### config.mk
export PLATFORM = asap7
export DESIGN_NAME = tqvp_pwm_multi_flat
export DESIGN_NICKNAME = d
export VERILOG_FILES = /design/src/rtl/tqvp_pwm_multi_if.sv /design/src/rtl/tqvp_pwm_multi.sv /design/src/flat_wrapper.sv
export SDC_FILE = /design/constraint.sdc
export NUM_CORES = 1
export LEC_CHECK = 0
export ABC_AREA = 1
export BUFFER_PORTS_ARGS = -buffer_cell BUFx2_ASAP7_75t_R
export CAP_MARGIN = 20
export CORE_UTILIZATION = 40
export CORNER = WC
export DETAILED_ROUTE_END_ITERATION = 8
export GPL_TIMING_DRIVEN = 0
export PLACE_DENSITY_LB_ADDON = 0.05
export SLEW_MARGIN = 20
export SYNTH_ARGS = -nofsm -noshare
export SYNTH_HDL_FRONTEND = slang
export SYNTH_SLANG_ARGS = --single-unit
### constraint.sdc
# times in ps, capacitances in fF
create_clock -name clk -period 530 [get_ports clk]
set_input_delay 26.5 -clock clk [delete_from_list [all_inputs] [get_ports clk]]
set_output_delay 26.5 -clock clk [all_outputs]
set_load 1 [all_outputs]
### src/rtl/tqvp_pwm_multi_if.sv
// TinyQV byte-peripheral register bus: address, write strobe, write data and read data.
interface tqvp_pwm_multi_if;
  logic [3:0] address;
  logic       data_write;
  logic [7:0] data_in;
  logic [7:0] data_out;

  modport master (output address, output data_write, output data_in, input data_out);
  modport slave  (input address, input data_write, input data_in, output data_out);
endinterface

### src/rtl/tqvp_pwm_multi.sv
// Multi-channel PWM on the TinyQV byte bus: shared prescaled 8-bit timebase, edge/center
// alignment, per-channel polarity, duty and period double-buffered to the period boundary.
module tqvp_pwm_multi #(
  parameter int NCH     = 4,
  parameter int PRESC_W = 8
) (
  input  logic                 clk,
  input  logic                 rst_n,
  input  logic [7:0]           ui_in,
  output logic [7:0]           uo_out,
  tqvp_pwm_multi_if.slave      bus
);

  localparam logic [2:0] NCH_L = 3'(NCH);

  logic               en_q, en_d;
  logic               mode_q, mode_d;
  logic [PRESC_W-1:0] presc_q, presc_d;
  logic [7:0]         period_sh_q, period_sh_d;
  logic [NCH-1:0]     pol_q, pol_d;
  logic [7:0]         duty_sh_q [NCH];
  logic [7:0]         duty_sh_d [NCH];
  logic [7:0]         top_a_q, top_a_d;
  logic [7:0]         duty_a_q [NCH];
  logic [7:0]         duty_a_d [NCH];
  logic [PRESC_W-1:0] pcnt_q, pcnt_d;
  logic [7:0]         cnt_q, cnt_d;
  logic               dir_q, dir_d;
  logic               cyc_q, cyc_d;
  logic [NCH-1:0]     uo_q, uo_d;

  logic               sync_s;
  logic               tick_s;
  logic               bnd_s;
  logic               sel_duty_s;
  logic [1:0]         didx_s;
  logic [7:0]         rdata_s;
  logic               unused_s;

  assign unused_s   = &{1'b0, ui_in};
  assign didx_s     = bus.address[1:0];
  assign sel_duty_s = (bus.address[3:2] == 2'b01) && ({1'b0, didx_s} < NCH_L);

  // Register writes, timebase advance and shadow-to-active transfer.
  always_comb begin
    en_d        = en_q;
    mode_d      = mode_q;
    presc_d     = presc_q;
    period_sh_d = period_sh_q;
    pol_d       = pol_q;
    duty_sh_d   = duty_sh_q;
    top_a_d     = top_a_q;
    duty_a_d    = duty_a_q;
    pcnt_d      = pcnt_q;
    cnt_d       = cnt_q;
    dir_d       = dir_q;
    cyc_d       = cyc_q;
    sync_s      = 1'b0;
    tick_s      = 1'b0;
    bnd_s       = 1'b0;

    if (bus.data_write) begin
      case (bus.address)
        4'h0: begin
          en_d   = bus.data_in[0];
          mode_d = bus.data_in[1];
          sync_s = bus.data_in[2] & bus.data_in[0];
        end
        4'h1: presc_d     = PRESC_W'(bus.data_in);
        4'h2: period_sh_d = bus.data_in;
        4'h3: pol_d       = bus.data_in[NCH-1:0];
        4'hF: cyc_d       = cyc_q & ~bus.data_in[0];
        default: begin
          if (sel_duty_s) duty_sh_d[didx_s] = bus.data_in;
          else            duty_sh_d = duty_sh_q;
        end
      endcase
    end else begin
      sync_s = 1'b0;
    end

    if (!en_q || sync_s) begin
      // Idle or resync: timebase parked at the period start, actives follow shadows.
      pcnt_d   = '0;
      cnt_d    = 8'd0;
      dir_d    = 1'b0;
      top_a_d  = period_sh_q;
      duty_a_d = duty_sh_q;
    end else begin
      tick_s = (pcnt_q == presc_q);
      pcnt_d = tick_s ? '0 : pcnt_q + PRESC_W'(1);
      if (!tick_s) begin
        cnt_d = cnt_q;
      end else if (!mode_q) begin
        bnd_s = (cnt_q == top_a_q);
        cnt_d = (cnt_q >= top_a_q) ? 8'd0 : cnt_q + 8'd1;
      end else if (top_a_q == 8'd0) begin
        bnd_s = 1'b1;
        cnt_d = 8'd0;
        dir_d = 1'b0;
      end else if (!dir_q) begin
        if (cnt_q >= top_a_q) begin
          dir_d = 1'b1;
          cnt_d = cnt_q - 8'd1;
        end else begin
          cnt_d = cnt_q + 8'd1;
        end
      end else begin
        if (cnt_q == 8'd0) begin
          bnd_s = 1'b1;
          dir_d = 1'b0;
          cnt_d = 8'd1;
        end else begin
          cnt_d = cnt_q - 8'd1;
        end
      end
      if (bnd_s) begin
        top_a_d  = period_sh_q;
        duty_a_d = duty_sh_q;
        cyc_d    = 1'b1;
      end else begin
        top_a_d  = top_a_q;
        duty_a_d = duty_a_q;
      end
    end
  end

  // Compare stage feeding the registered outputs.
  always_comb begin
    uo_d = '0;
    for (int n = 0; n < NCH; n++) begin
      if (en_q) uo_d[n] = (cnt_q < duty_a_q[n]) ^ pol_q[n];
      else      uo_d[n] = pol_q[n];
    end
  end

  // State registers.
  always_ff @(posedge clk or negedge rst_n) begin
    if (!rst_n) begin
      en_q        <= 1'b0;
      mode_q      <= 1'b0;
      presc_q     <= '0;
      period_sh_q <= 8'd0;
      pol_q       <= '0;
      top_a_q     <= 8'd0;
      pcnt_q      <= '0;
      cnt_q       <= 8'd0;
      dir_q       <= 1'b0;
      cyc_q       <= 1'b0;
      uo_q        <= '0;
      for (int n = 0; n < NCH; n++) begin
        duty_sh_q[n] <= 8'd0;
        duty_a_q[n]  <= 8'd0;
      end
    end else begin
      en_q        <= en_d;
      mode_q      <= mode_d;
      presc_q     <= presc_d;
      period_sh_q <= period_sh_d;
      pol_q       <= pol_d;
      top_a_q     <= top_a_d;
      pcnt_q      <= pcnt_d;
      cnt_q       <= cnt_d;
      dir_q       <= dir_d;
      cyc_q       <= cyc_d;
      uo_q        <= uo_d;
      duty_sh_q   <= duty_sh_d;
      duty_a_q    <= duty_a_d;
    end
  end

  // Read mux.
  always_comb begin
    rdata_s = 8'h00;
    case (bus.address)
      4'h0: rdata_s = {6'b000000, mode_q, en_q};
      4'h1: rdata_s = 8'(presc_q);
      4'h2: rdata_s = period_sh_q;
      4'h3: rdata_s = 8'(pol_q);
      4'hE: rdata_s = cnt_q;
      4'hF: rdata_s = {7'b0000000, cyc_q};
      default: begin
        if (sel_duty_s) rdata_s = duty_sh_q[didx_s];
        else            rdata_s = 8'h00;
      end
    endcase
  end

  assign bus.data_out = rdata_s;
  assign uo_out       = 8'(uo_q);

endmodule

### src/flat_wrapper.sv
// flat-port wrapper written by rule: the top's interface ports become plain ports
module tqvp_pwm_multi_flat 
#(
  parameter int NCH     = 4,
  parameter int PRESC_W = 8
)
  (clk, rst_n, ui_in, uo_out, bus_address, bus_data_write, bus_data_in, bus_data_out);
  tqvp_pwm_multi_if bus_i ();
  input  logic clk;
  input  logic rst_n;
  input  logic [7:0] ui_in;
  output logic [7:0] uo_out;
  input wire logic [$bits(bus_i.address)-1:0] bus_address;
  input wire logic [$bits(bus_i.data_write)-1:0] bus_data_write;
  input wire logic [$bits(bus_i.data_in)-1:0] bus_data_in;
  output wire logic [$bits(bus_i.data_out)-1:0] bus_data_out;
  assign bus_i.address = bus_address;
  assign bus_i.data_write = bus_data_write;
  assign bus_i.data_in = bus_data_in;
  assign bus_data_out = bus_i.data_out;
  tqvp_pwm_multi #(.NCH(NCH), .PRESC_W(PRESC_W)) u_core (.clk(clk), .rst_n(rst_n), .ui_in(ui_in), .uo_out(uo_out), .bus(bus_i));
endmodule
==> run summary, run 1 <==
The wire length on M2 is between 1000 and 1500 um. In this run, synthesis produced a sequential element count of around 120. The first-pass GRT wire length came out at approximately 3800 um.

The initial utilization of the core area, before any placement, comes to roughly two fifths. In this run the cell area of the synthesized design comes to around 110 sq um. The share of synthesized flip-flops with an asynchronous set or reset came out at between 90% and 100%. The average wire per standard cell is between 2 and 2.5 um. The horizontal extent of the die came out at 18.3 um.

The final cell area excluding filler cells came out at approximately 120 sq um. Clock-pin slew was measured on the worst setup and hold paths at approximately 23 ps. The die area is roughly 340 sq um. The relative slew slack is a little under half.

The final weighted congestion in routability-driven placement is a little under 0.6. The leakage power of the design is ~1300 nW. The core area came out at 264 sq um. TritonCTS built the clock tree. The remaining global-route overflow is 0. STA classifies the critical path endpoint as a register. The critical path data arrival time came out at between 500 and 600 ps. Pin placement for this block handled 39 I/O pins. After synthesis, the cell types taking the most area are DFFASRHQNx1_ASAP7_75t_R 41%, OAI21x1_ASAP7_75t_R 11%, NOR2x1_ASAP7_75t_R 6.8%, AO21x1_ASAP7_75t_R 6.1%, INVx1_ASAP7_75t_R 4.4%. The biggest area contributor in the post-synthesis netlist is DFFASRHQNx1_ASAP7_75t_R. The number of nets in the finished design is ~960. The shortest clock period the worst path allows after layout came out at between 500 and 600 ps. The first-pass iteration count of the detailed router came out at 4. The count of port buffers added during placement came out at 25. The max-capacitance violation count is 0. The launch point of the worst reg-to-reg path is u_core.cnt_q[7]. Across every metal layer, demand over resource in global routing totals ~9.3%.

The detail-routed via count per cell is between 7 and 8. The clock latency of the later-clocked register in the worst-skew pair came out at 124 ps. The overall die height came out at roughly 18 um. The total via count after detailed routing is between 7000 and 8000. The number of setup buffers added after CTS is 0.

The starting DRC count in detailed routing is approximately 170. The worst clock skew on the final layout came out at 8.84 ps. The largest fanout on the critical path came out at 6.

The setup check on the worst reg-to-reg path leaves a slack of 22 ps. The total power divided by cell area came out at 6020 mW/mm^2. The cell area after placement is 118 sq um. The floorplan row count is 60.

Timing analysis after detailed placement gives a worst setup slack of 17.4 ps. The post-synthesis to final-layout area growth came out at 16.3%. The total half-perimeter wirelength after legalization and detailed placement came out at between 1500 and 2000 um.

The number of distinct library cells after synthesis came out at between 40 and 50. The endpoint identified for the worst register-to-register timing path is u_core.cnt_q[1]. Buffers inserted during clock tree synthesis total 17. Summed over all failing endpoints, the final setup total negative slack is 0 ps. Setup violations remaining at the end of the flow were counted as 0.

CTS saw ~120 sinks. The sequential element share of the synthesized area is ~41%. The number of antenna cells inserted came out at 0.

In this run the worst hold path is classified as in -> async. The transition time at the pin with the least slew margin came out at ~170 ps. The run finished with clean final reports. The final worst-path cycle share is 95.9%. The max-slew violation count is 0. The achievable frequency is 1970 MHz. After synthesis, the mean cell area works out to ~0.14 sq um.

The DRC violation count after routing is 0. For this run, the number of Yosys warnings is 1. The worst vdd rail ir drop is about 2.5 mV. STA puts the critical path data required time at ~600 ps.

In the layout the commonest cells are 116 x DFFASRHQNx1_ASAP7_75t_R, 116 x TIEHIx1_ASAP7_75t_R, 106 x INVx1_ASAP7_75t_R. The routed length on M3 came out at roughly 1300 um. The number of hold violations in the final report came to 0. The largest net degree at the start of global routing came out at 51. The worst setup path is launched from a register.

The post-route antenna net violation count came out at 0. The number of cells on the worst reg-to-reg path is 10. Among all flip-flop cells after synthesis, the most frequent one is DFFASRHQNx1_ASAP7_75t_R.

CTS placed an instance of BUFx4_ASAP7_75t_R at the clock tree root. The path type of the worst setup path is reg -> reg. The total M4 wirelength after detailed routing came out at ~170 um.

The wire length reported by the detailed router came out at 2580 um. The proportion of layout cells with a drive suffix above 1 came out at approximately 22%. The area share of the largest cell type after synthesis is between 40% and 50%. The number of instances in the synthesized netlist came out at 761. The H-tree generated during clock tree synthesis spans 4 levels. The post-layout total power is roughly 0.75 mW.

The worst path meets setup with between 20 and 25 ps of slack. The via count of the first global-routing pass is 6581. The buffer depth of the longest clock path is 2. Setup repair after global routing left no endpoint under its margin.
==> worst max-delay path: stages, from the launching register on <==
cell and delay [ps]:
DFFASRHQNx1_ASAP7_75t_R 125, INVx2_ASAP7_75t_R 49, NAND2x1_ASAP7_75t_R 32, OAI21x1_ASAP7_75t_R 25, AOI21x1_ASAP7_75t_R 27, OAI21x1_ASAP7_75t_R 46
NOR2x1_ASAP7_75t_R 39, INVx2_ASAP7_75t_R 32, AND2x2_ASAP7_75t_R 37, AO21x1_ASAP7_75t_R 34, OAI22x1_ASAP7_75t_R 22
==> layout make-up <==
type	count	area, sq um
fill	1411	140
multi-input combinational	480	51.4
sequential	116	44.0
buffer	45	5.98
inverter	118	5.38
tie	120	5.25
clock buffer	23	4.30
timing repair buffer	38	3.60
tap	120	3.50
clock inverter	9	0.816
==> what timing repair did <==
action                                  in CTS  in global routing
endpoints found under the setup margin       0                  2
hold buffers                                11                  0
endpoints found under the hold margin      118                  0
resized for setup                            0                  1
==> cells in the mapped netlist, types with 2 or more instances <==
| master | count |
|---|---|
| DFFASRHQNx1_ASAP7_75t_R | 116 |
| INVx1_ASAP7_75t_R | 107 |
| OAI21x1_ASAP7_75t_R | 97 |
| NOR2x1_ASAP7_75t_R | 83 |
| AO21x1_ASAP7_75t_R | 74 |
| NAND2x1_ASAP7_75t_R | 40 |
| BUFx2_ASAP7_75t_R | 22 |
| AO22x1_ASAP7_75t_R | 20 |
| AND3x1_ASAP7_75t_R | 18 |
| AND2x2_ASAP7_75t_R | 16 |
| AOI21x1_ASAP7_75t_R | 16 |
| XOR2x2_ASAP7_75t_R | 16 |
| OA21x2_ASAP7_75t_R | 14 |
| BUFx12f_ASAP7_75t_R | 10 |
| BUFx6f_ASAP7_75t_R | 10 |
| OR3x1_ASAP7_75t_R | 10 |
| AO32x1_ASAP7_75t_R | 9 |
| INVx2_ASAP7_75t_R | 8 |
| OAI22x1_ASAP7_75t_R | 8 |
| XNOR2x2_ASAP7_75t_R | 8 |
| AO221x1_ASAP7_75t_R | 6 |
| NAND2x2_ASAP7_75t_R | 6 |
| NOR2x2_ASAP7_75t_R | 6 |
| AND4x1_ASAP7_75t_R | 5 |
| AOI22x1_ASAP7_75t_R | 5 |
| OA22x2_ASAP7_75t_R | 4 |
| INVx3_ASAP7_75t_R | 3 |
| OR2x2_ASAP7_75t_R | 3 |
| OR4x1_ASAP7_75t_R | 3 |
| AND2x4_ASAP7_75t_R | 2 |
| BUFx3_ASAP7_75t_R | 2 |
| NAND3x1_ASAP7_75t_R | 2 |
==> power breakdown <==
group / total (mW) / internal [mW] / switching, mW
Clock: 0.230 / 0.137 / 0.0923
Sequential: 0.265 / 0.226 / 0.0382
Combinational: 0.253 / 0.111 / 0.141
==> flip-flops by register name, summed over array words and instances (netlist names), 8 cells and up <==
register and cells:
u_core.top_a_q 8, u_core.pcnt_q 8, u_core.period_sh_q 8, u_core.duty_a_q 32
u_core.cnt_q 8, u_core.duty_sh_q 32, u_core.presc_q 8
==> per-layer routing <==
layer / global-route usage (%) / part of all wire (%) / vias to the layer above
M3: 19.3 / 51 / 359
M1: - / - / 2735
M2: 22.4 / 42 / 4428
M6: 0 / 0 / 0
M5: 1.25 / 0.93 / 0
M4: 2.18 / 6.7 / 30
M7: 0 / 0 / -
==> worst max path at each step <==
stage / slack (ps) / startpoint / cells past startpoint / endpoint
6_report: 22 / u_core.cnt_q[7] / 10 / u_core.cnt_q[1]
5_1_grt: 1 / u_core.cnt_q[1] / 13 / u_core.duty_a_q[5]
4_1_cts: 9 / u_core.cnt_q[4] / 10 / u_core.cnt_q[1]
3_5_place_dp: 17 / u_core.cnt_q[4] / 10 / u_core.cnt_q[1]
3_3_place_gp: 20 / u_core.cnt_q[4] / 10 / u_core.cnt_q[1]
2_1_floorplan: 63 / u_core.cnt_q[5] / 10 / u_core.top_a_q[5]
==> cell families (layout without fill, tap and decap cells) <==
group | after synthesis | count (layout) | synth area share (%)
flops | 116 | 116 | 41.2
fa+ha+maj | 1 | 1 | 0.123
buf+inv | 163 | 233 | 10.6
xor+xnor | 25 | 25 | 3.77
compound gates | 255 | 255 | 26.6
simple gates | 199 | 199 | 17.6
other cells | 2 | 120 | 0.0819
==> metrics by stage <==
stage / instances / hold slack (ps) / utilization [%]
2_1_floorplan: 879 / -1.75 / -
4_1_cts: 1069 / 4.16 / 47.0
5_1_grt: 1069 / 3.27 / 47.0
3_5_place_dp: 1026 / 34.4 / 44.8
6_report: 1069 / 3.18 / 47.0
3_3_place_gp: 1024 / 82.1 / 44.4
No activity file was read; power rests on OpenSTA's default activity.
==> inputs of run 2 (changes only) <==
--- a/config.mk
+++ b/config.mk
@@ -6,10 +6,12 @@
 export NUM_CORES = 1
 export LEC_CHECK = 0
 export ABC_AREA = 1
+export ABC_CLOCK_PERIOD_IN_PS = 530
 export BUFFER_PORTS_ARGS = -buffer_cell BUFx2_ASAP7_75t_R
 export CAP_MARGIN = 20
 export CORE_UTILIZATION = 40
 export CORNER = WC
+export CTS_BUF_LIST = BUFx4_ASAP7_75t_R BUFx8_ASAP7_75t_R
 export DETAILED_ROUTE_END_ITERATION = 8
 export GPL_TIMING_DRIVEN = 0
 export PLACE_DENSITY_LB_ADDON = 0.05
==> run summary, run 2 (same netlist as run 1, synthesis figures left out) <==
The total via count after detailed routing is 7476 (-1.0%). The via count of the first global-routing pass was 6553 (-0.43%). The remaining global-route overflow is 0 (unchanged). The path type of the worst setup path is reg -> reg. The count of clock tree sinks came out at 116 (unchanged). The horizontal extent of the die was 18.3 um (unchanged).

The die area came to 336 sq um (unchanged). The final cell utilization of the core came out at 46.6% (-0.38 points). The total power divided by cell area came out at 5730 mW/mm^2 (-4.9%). The global routing usage on M3 came out at 19.3% (-0.053 points).

The transition time at the pin with the least slew margin is 167 ps (-0.0338 ps). The final weighted congestion in routability-driven placement was 0.588 (unchanged). The total half-perimeter wirelength after legalization and detailed placement came out at 1950 um (unchanged).

The area of all sequential standard cells came to 44.0 sq um (unchanged). The maximum cell stage delay along the critical path is 126 ps (about the same). The clock-pin slew reported for the worst setup and hold paths after clock tree synthesis is 24 ps (about the same). STA classifies the critical path endpoint as a register. The core area came out at 264 sq um (unchanged). The leakage power of the design came to 1310 nW (-2.0%).

The max-slew violation count came out at 0 (unchanged). The critical path data arrival time came out at 588 ps (-5 ps). The launch point of the worst reg-to-reg path is u_core.cnt_q[1]. The largest fanout on the critical path is 10 (+4). The area growth from synthesis to layout is 15.4%. The critical path starts at u_core.cnt_q[1].

The startpoint of the tightest hold check path is bus_data_write. The path class of the tightest hold or removal check is in -> reg. The critical path data required time came out at 609 ps (-6 ps). The number of antenna cells inserted is 0 (unchanged).

The area of the multi-input gates is 51.4 sq um (unchanged). The fraction of power consumed by combinational cells came out at 35.8% (+1.9 points). In this run the clock root is driven by a BUFx4_ASAP7_75t_R. The setup TNS came out at 0 ps (unchanged). The post-route antenna net violation count came out at 0 (unchanged).

The H-tree depth is 4 (unchanged). The fraction of power spent switching nets came out at 37.8% (+1.5 points). The layer flagged by global routing as most heavily used is M2.

The number of failing setup endpoints in the final timing report is 0 (unchanged). The total track usage came out at 9.27% (-0.016 points). The power share of the clock group is 26.7% (-4.0 points). The buffer depth of the longest clock path is 2 (unchanged). The clock latency of the later-clocked register in the worst-skew pair came out at 115 ps (-9 ps).

In the layout the commonest cells are 116 x DFFASRHQNx1_ASAP7_75t_R, 116 x TIEHIx1_ASAP7_75t_R, 106 x INVx1_ASAP7_75t_R. The number of nets in the finished design is 957 (-0.21%). The power spent charging and discharging nets came out at 0.267 mW (-1.8%). The worst clock skew on the final layout is 8.52 ps (-0.319 ps). Walking the worst path, the cells encountered are INVx2 > BUFx6f > NOR2x2 > NOR2x1 > INVx1 > NOR2x1 > AND3x1 > AND2x2 > AO21x2 > BUFx12f > BUFx12f > OAI21x1 > OAI21x1.

The M2 track demand over resource is 22.6% (+0.16 points). The flow ran to the end, and the final reports show no timing, DRC or antenna violations. The global-route track usage on M4 is 1.99% (-0.20 points).

The max-capacitance violation count came out at 0 (unchanged). The floorplan row count is 60 (unchanged). The number of top-level design ports is 39 (unchanged). The number of clock buffers inserted by TritonCTS was 17 (unchanged).

The overall die height came to 18.3 um (unchanged). The average wire per standard cell is 2.41 um (-0.16%). The slowest stage of the critical path belongs to the cell DFFASRHQNx1_ASAP7_75t_R. The proportion of layout cells with a drive suffix above 1 came out at 21.6% (-0.17 points). The wire length reported by the detailed router came out at 2570 um (-0.35%).

The count of port buffers added during placement came out at 25 (unchanged). The initial standard-cell utilization of the core is 40.4% (unchanged). The first-pass GRT wire length is 3840 um (-0.18%).

The relative slew slack came out at 47.7% (about the same). The number of hold violations in the final report came out at 0 (unchanged). The achievable frequency came out at 1960 MHz (-0.10%). The detail-routed via count per cell is 7.01 (-0.82%). The largest net degree at the start of global routing is 51 (unchanged). In the final layout, the registers with the most flip-flops are u_core.duty_a_q (32), u_core.duty_sh_q (32). TritonCTS built the clock tree.

The worst setup path is launched from a register. The sum of buffers and inverters on the critical path is 5 (+3). The first-pass iteration count of the detailed router came to 4 (unchanged). The number of setup buffers added after CTS came out at 0 (unchanged). The DRC violation count after routing was 0 (unchanged).

The starting DRC count in detailed routing came out at 191 (+10%). In this design, the largest share of critical-path delay is due to buffers and inverters. Setup repair after global routing left no endpoint under its margin. The worst vdd rail ir drop came out at 2.47 mV (-2.1%). The portion of total power attributed to sequential cells is 37.5% (+2.1 points). The number of filler cells placed in the layout is 1417 (+0.43%).

The shortest clock period the worst path allows after layout is 509 ps (+0.513 ps). The final worst-path cycle share came to 96.0% (+0.097 points). The internal power summed over all cells is 0.437 mW (-7.8%).
[run 2: cell type report]
class	instances	share of cell area (%)
Multi-Input combinational cell	480	41.7
Sequential cell	116	35.7
Buffer	45	4.85
Inverter	118	4.37
Tie cell	120	4.26
Tap cell	120	2.84
Timing Repair Buffer	36	2.81
Clock buffer	20	2.66
Clock inverter	12	0.805
[run 2: path summary, 6_finish.rpt]
path	endpoint	slack, ps	depth (start not counted)
setup / recovery	u_core.duty_a_q[17]	21	13
hold / removal	u_core.en_q	11	4
setup reg to reg	u_core.duty_a_q[17]	21	13
hold reg to reg	u_core.duty_a_q[0]	81	1
max in group asynchronous	u_core.duty_sh_q[22]	364	5
min in group asynchronous	u_core.cnt_q[4]	12	4
[run 2: timing repair]
item / 4_1_cts / 5_1_grt
resized for setup: 0 / 1
endpoints found under the setup margin: 0 / 2
endpoints found under the hold margin: 118 / 0
hold buffers: 9 / 0
[run 2: metrics by stage]
stage / power (mW) / std cells / setup slack [ps] / hold WS, ps / instance area [sq um]
global placement: 0.517 / 1024 / 20.5 / 82.1 / 117
CTS: 0.709 / 1067 / 9.12 / 5.48 / 123
detailed placement: 0.521 / 1026 / 17.4 / 34.4 / 118
floorplan: 0.470 / 879 / 62.7 / -1.75 / 112
global route: 0.731 / 1067 / 1.76 / 5.15 / 123
finish: 0.706 / 1067 / 21.1 / 10.6 / 123
[run 2: worst reg2reg max path: cells and delay by family, from the launching register on]
| family | cells | stage delay (ps) |
|---|---|---|
| AOI/OAI and AO/OA | 3 | 65 |
| buffers and inverters | 5 | 157 |
| DFF | 1 | 126 |
| and+or+nand+nor | 5 | 126 |
[run 2: per-layer routing]
layer / wire, um / up-vias
M1: - / 2731
M2: 1070 / 4377
M3: 1310 / 337
M4: 165 / 31
M5: 24 / 0
M6: 0 / 0
M7: 0 / -
[run 2: power groups by stage]
stage / Sequential [mW] / Combinational, mW / Clock (mW)
global route: 0.268 / 0.266 / 0.197
CTS: 0.265 / 0.253 / 0.191
global placement: 0.268 / 0.249 / 0
detailed placement: 0.269 / 0.252 / 0
floorplan: 0.262 / 0.208 / 0
finish: 0.264 / 0.253 / 0.188
==> inputs of run 3 (changes only) <==
--- a/config.mk
+++ b/config.mk
@@ -5,15 +5,15 @@
 export SDC_FILE = /design/constraint.sdc
 export NUM_CORES = 1
 export LEC_CHECK = 0
-export ABC_AREA = 1
 export ABC_CLOCK_PERIOD_IN_PS = 530
 export BUFFER_PORTS_ARGS = -buffer_cell BUFx2_ASAP7_75t_R
 export CAP_MARGIN = 20
-export CORE_UTILIZATION = 40
+export CORE_UTILIZATION = 55
 export CORNER = WC
 export CTS_BUF_LIST = BUFx4_ASAP7_75t_R BUFx8_ASAP7_75t_R
 export DETAILED_ROUTE_END_ITERATION = 8
 export GPL_TIMING_DRIVEN = 0
+export MAX_ROUTING_LAYER = M5
 export PLACE_DENSITY_LB_ADDON = 0.05
 export SLEW_MARGIN = 20
 export SYNTH_ARGS = -nofsm -noshare
==> run summary, run 3 <==
The flow ran to the end, but the final reports show violations. The final reports fail on setup timing. The synthesis-stage register bit count is 116 (unchanged). The number of warnings reported in the yosys synthesis log came to 1 (unchanged). The number of instances in the synthesized netlist is 721 (-5.3%). The first-pass GRT wire length is 3660 um (-4.6%).

The count of clock tree sinks is 116 (unchanged). Compared with the post-synthesis result, the final layout area differs by 19.9%. The netlist area before placement is 102 sq um (-4.7%). The fraction of synthesized cell area in xor and xnor cells came out at 3.78% (+0.014 points). By area, the combinational part of the netlist is dominated by compound AO/OA/AOI/OAI gates.

The largest fanout on the critical path came out at 9 (-1). The power share of the clock group is 26.3% (-0.4 points). The area of the multi-input gates came out at 50.7 sq um (-1.3%). The average cell area after synthesis came out at 0.141 sq um (+0.58%). The max-slew violation count came to 0 (unchanged). The leakage power of the design came out at 1260 nW (-3.5%). The first-pass iteration count of the detailed router is 4 (unchanged).

The number of hold violations in the final report is 0 (unchanged). The post-placement worst setup slack came out at -56.4 ps (-73.9 ps). For this run, the leading register cell type out of synthesis is DFFASRHQNx1_ASAP7_75t_R. The die area is 243 sq um (-28%). The total half-perimeter wirelength after legalization and detailed placement is 1720 um (-12%). The critical path data required time came out at 635 ps (+26 ps). In the final layout, the registers with the most flip-flops are u_core.duty_a_q (32), u_core.duty_sh_q (32). The kind of end point of the critical path is a register. The simple-gate area share of the yosys netlist is 19.4% (+1.8 points). The worst setup path is of the reg -> reg kind.

The shortest clock period the worst path allows after layout is 538 ps (+29.0 ps). The minimum setup slack in the final design is -7.90 ps (-29.0 ps). The number of distinct library cells after synthesis is 42 (-4.5%). The wire length reported by the detailed router is 2380 um (-7.3%). The critical path data arrival time came out at 643 ps (+55 ps). The overall die height is 15.6 um (-15%). Setup repair after global routing could not meet its margin everywhere. The post-route antenna net violation count was 0 (unchanged). The fraction of power consumed by combinational cells is 32.1% (-3.7 points). The average wire per standard cell came out at 2.26 um (-6.3%). The final cell area excluding filler cells came out at 122 sq um (-0.97%). The final weighted congestion in routability-driven placement is 0.705 (+20%). The worst clock skew on the final layout came out at 7.59 ps (-0.923 ps). The clock latency of the later-clocked register in the worst-skew pair came out at 115 ps (about the same). The proportion of layout cells with a drive suffix above 1 came out at 38.6% (+17 points). The total via count after detailed routing was 7575 (+1.3%). The relative slew slack is 48.0% (+0.31 points). The compound-cell area share of the yosys netlist is 26.5% (-0.13 points).

The adder-cell area share of the yosys netlist was 0% (-0.12 points). The transition time at the pin with the least slew margin came out at 166 ps (-0.998 ps). The number of antenna cells inserted came out at 0 (unchanged). The clock-pin slew reported for the worst setup and hold paths after clock tree synthesis came out at 25 ps (about the same). The setup TNS came out at -14.4 ps (-14.4 ps). The number of clock buffers inserted by TritonCTS came to 17 (unchanged). The internal reg-to-reg setup slack came out at -8 ps (-29 ps).

The floorplan row count is 50 (-17%). The area share of the largest cell type after synthesis was 43.2% (+2.0 points). The library cell with the highest instance count after synthesis is DFFASRHQNx1_ASAP7_75t_R. The internal power summed over all cells is 0.474 mW (+8.4%). The critical path goes through BUFx3 > AO22x2 > OR5x1 > AO221x1 > BUFx6f > AND2x4 > AO33x2 > AO32x1 > BUFx3.

The largest net degree at the start of global routing came out at 43 (-16%). The area of all sequential standard cells came to 44.0 sq um (unchanged). The count of port buffers added during placement is 24 (-4.0%). The number of nets in the finished design is 965 (+0.84%). The cell area after placement came to 112 sq um (-5.0%). The share of synthesized flip-flops with an asynchronous set or reset is 100% (unchanged). The horizontal extent of the die is 15.6 um (-15%).

The maximum cell stage delay along the critical path was 110 ps (-16 ps). The total track usage is 15.7% (+6.5 points). The cell occurring most often along the worst timing path is BUFx3_ASAP7_75t_R. Sorting the synthesized cells by area gives the leading types as DFFASRHQNx1_ASAP7_75t_R 43%, OA21x2_ASAP7_75t_R 9.9%, NAND2x1_ASAP7_75t_R 9.2%, AO21x1_ASAP7_75t_R 3.6%, BUFx2_ASAP7_75t_R 3.0%. The final worst-path cycle share came out at 101% (+5.5 points). The power spent charging and discharging nets came to 0.240 mW (-9.9%). The total power divided by cell area is 5870 mW/mm^2 (+2.5%).

The portion of total power attributed to sequential cells was 41.6% (+4.1 points). The sequential element share of the synthesized area was 43.2% (+2.0 points). The remaining global-route overflow came out at 0 (unchanged). The number of failing setup endpoints in the final timing report is 2 (+2).

The largest delay contributor family on the critical path is compound AO/OA/AOI/OAI gates. The worst vdd rail ir drop came to 2.31 mV (-6.5%). The slowest stage of the critical path belongs to the cell DFFASRHQNx1_ASAP7_75t_R. In this run the worst hold path is classified as in -> async.

The sum of buffers and inverters on the critical path came out at 3 (-2). CTS placed an instance of BUFx4_ASAP7_75t_R at the clock tree root. Sorting the synthesized cells by how often they occur yields 116 x DFFASRHQNx1_ASAP7_75t_R, 107 x NAND2x1_ASAP7_75t_R, 99 x OA21x2_ASAP7_75t_R.

The max-capacitance violation count came out at 0 (unchanged). The initial standard-cell utilization of the core is 55.6% (+15 points). The DRC violation count after routing is 0 (unchanged). The H-tree depth is 4 (unchanged). The number of top-level design ports is 39 (unchanged). The fraction of power spent switching nets is 33.6% (-4.2 points).

The starting DRC count in detailed routing is 271 (+42%). The via count of the first global-routing pass is 6769 (+3.3%). The buffer depth of the longest clock path came to 2 (unchanged).

The achievable frequency came out at 1860 MHz (-5.4%). The number of filler cells placed in the layout is 1001 (-29%). The type of element launching the critical path is a register. In the layout the commonest cells are 116 x DFFASRHQNx1_ASAP7_75t_R, 116 x TIEHIx1_ASAP7_75t_R, 111 x BUFx2_ASAP7_75t_R. The post-layout total power came out at 0.716 mW (+1.5%). The detail-routed via count per cell is 7.18 (+2.5%).

The final cell utilization of the core came out at 66.7% (+20 points). The cell accounting for the most synthesized area is DFFASRHQNx1_ASAP7_75t_R. TritonCTS built the clock tree. The core area came out at 183 sq um (-31%).
run 3: metrics by stage:
stage	std cells	hold WS [ps]
final	1055	1.87
after global routing	1055	1.14
after CTS	1050	0.137
after detailed placement	965	42.3
after global placement	963	84.2
after floorplan	839	-1.75
run 3: repair_timing:
item | in CTS | in global routing
pin swaps | 3 | 2
setup buffers | 31 | 5
hold buffers | 22 | 1
hold endpoints to repair | 171 | 2
setup endpoints to repair | 47 | 38
run 3: worst paths after layout:
kind | from | endpoint | depth (start not counted)
min | rst_n | u_core.duty_a_q[19] | 5
max reg2reg | u_core.cnt_q[5] | u_core.cnt_q[3] | 9
max | u_core.cnt_q[5] | u_core.cnt_q[3] | 9
min reg2reg | u_core.cyc_q | u_core.cyc_q | 1
min in group clk | bus_address[0] | u_core.en_q | 4
max in group asynchronous | rst_n | u_core.duty_sh_q[3] | 5
run 3: worst min-delay path: stages:
cell and delay [ps]:
BUFx2_ASAP7_75t_R 19, BUFx2_ASAP7_75t_R 23, BUFx2_ASAP7_75t_R 25, BUFx6f_ASAP7_75t_R 26, BUFx16f_ASAP7_75t_R 33
run 3: power groups by stage:
stage	sequential [mW]	combinational [mW]	clock, mW
2_1_floorplan	0.296	0.180	0
3_3_place_gp	0.304	0.211	0
3_5_place_dp	0.304	0.215	0
4_1_cts	0.298	0.227	0.190
5_1_grt	0.301	0.241	0.196
6_report	0.298	0.230	0.188
run 3: area by class of cell:
type / instances / area share, %
clock buffers: 18 / 2.52
inverters: 70 / 2.59
well taps: 100 / 2.39
flip-flops and latches: 116 / 36.0
tie cells: 120 / 4.30
plain buffers: 51 / 3.65
multi-input cells: 481 / 41.6
clock inverters: 14 / 1.21
repair buffers: 85 / 5.71
run 3: cell families after synthesis:
group,count (synthesis)
AOI/OAI and AO/OA,236
and+or+nand+nor,221
buffers and inverters,122
DFF,116
xor gates and xnor gates,24
other,2
run 3: routing by layer:
metal | up-vias | track usage (%) | wire, um
M6 | 0 | - | 0
M5 | 0 | 2.75 | 49
M3 | 555 | 24.2 | 1180
M7 | - | - | 0
M4 | 47 | 2.62 | 277
M1 | 2805 | - | -
M2 | 4168 | 29.6 | 879
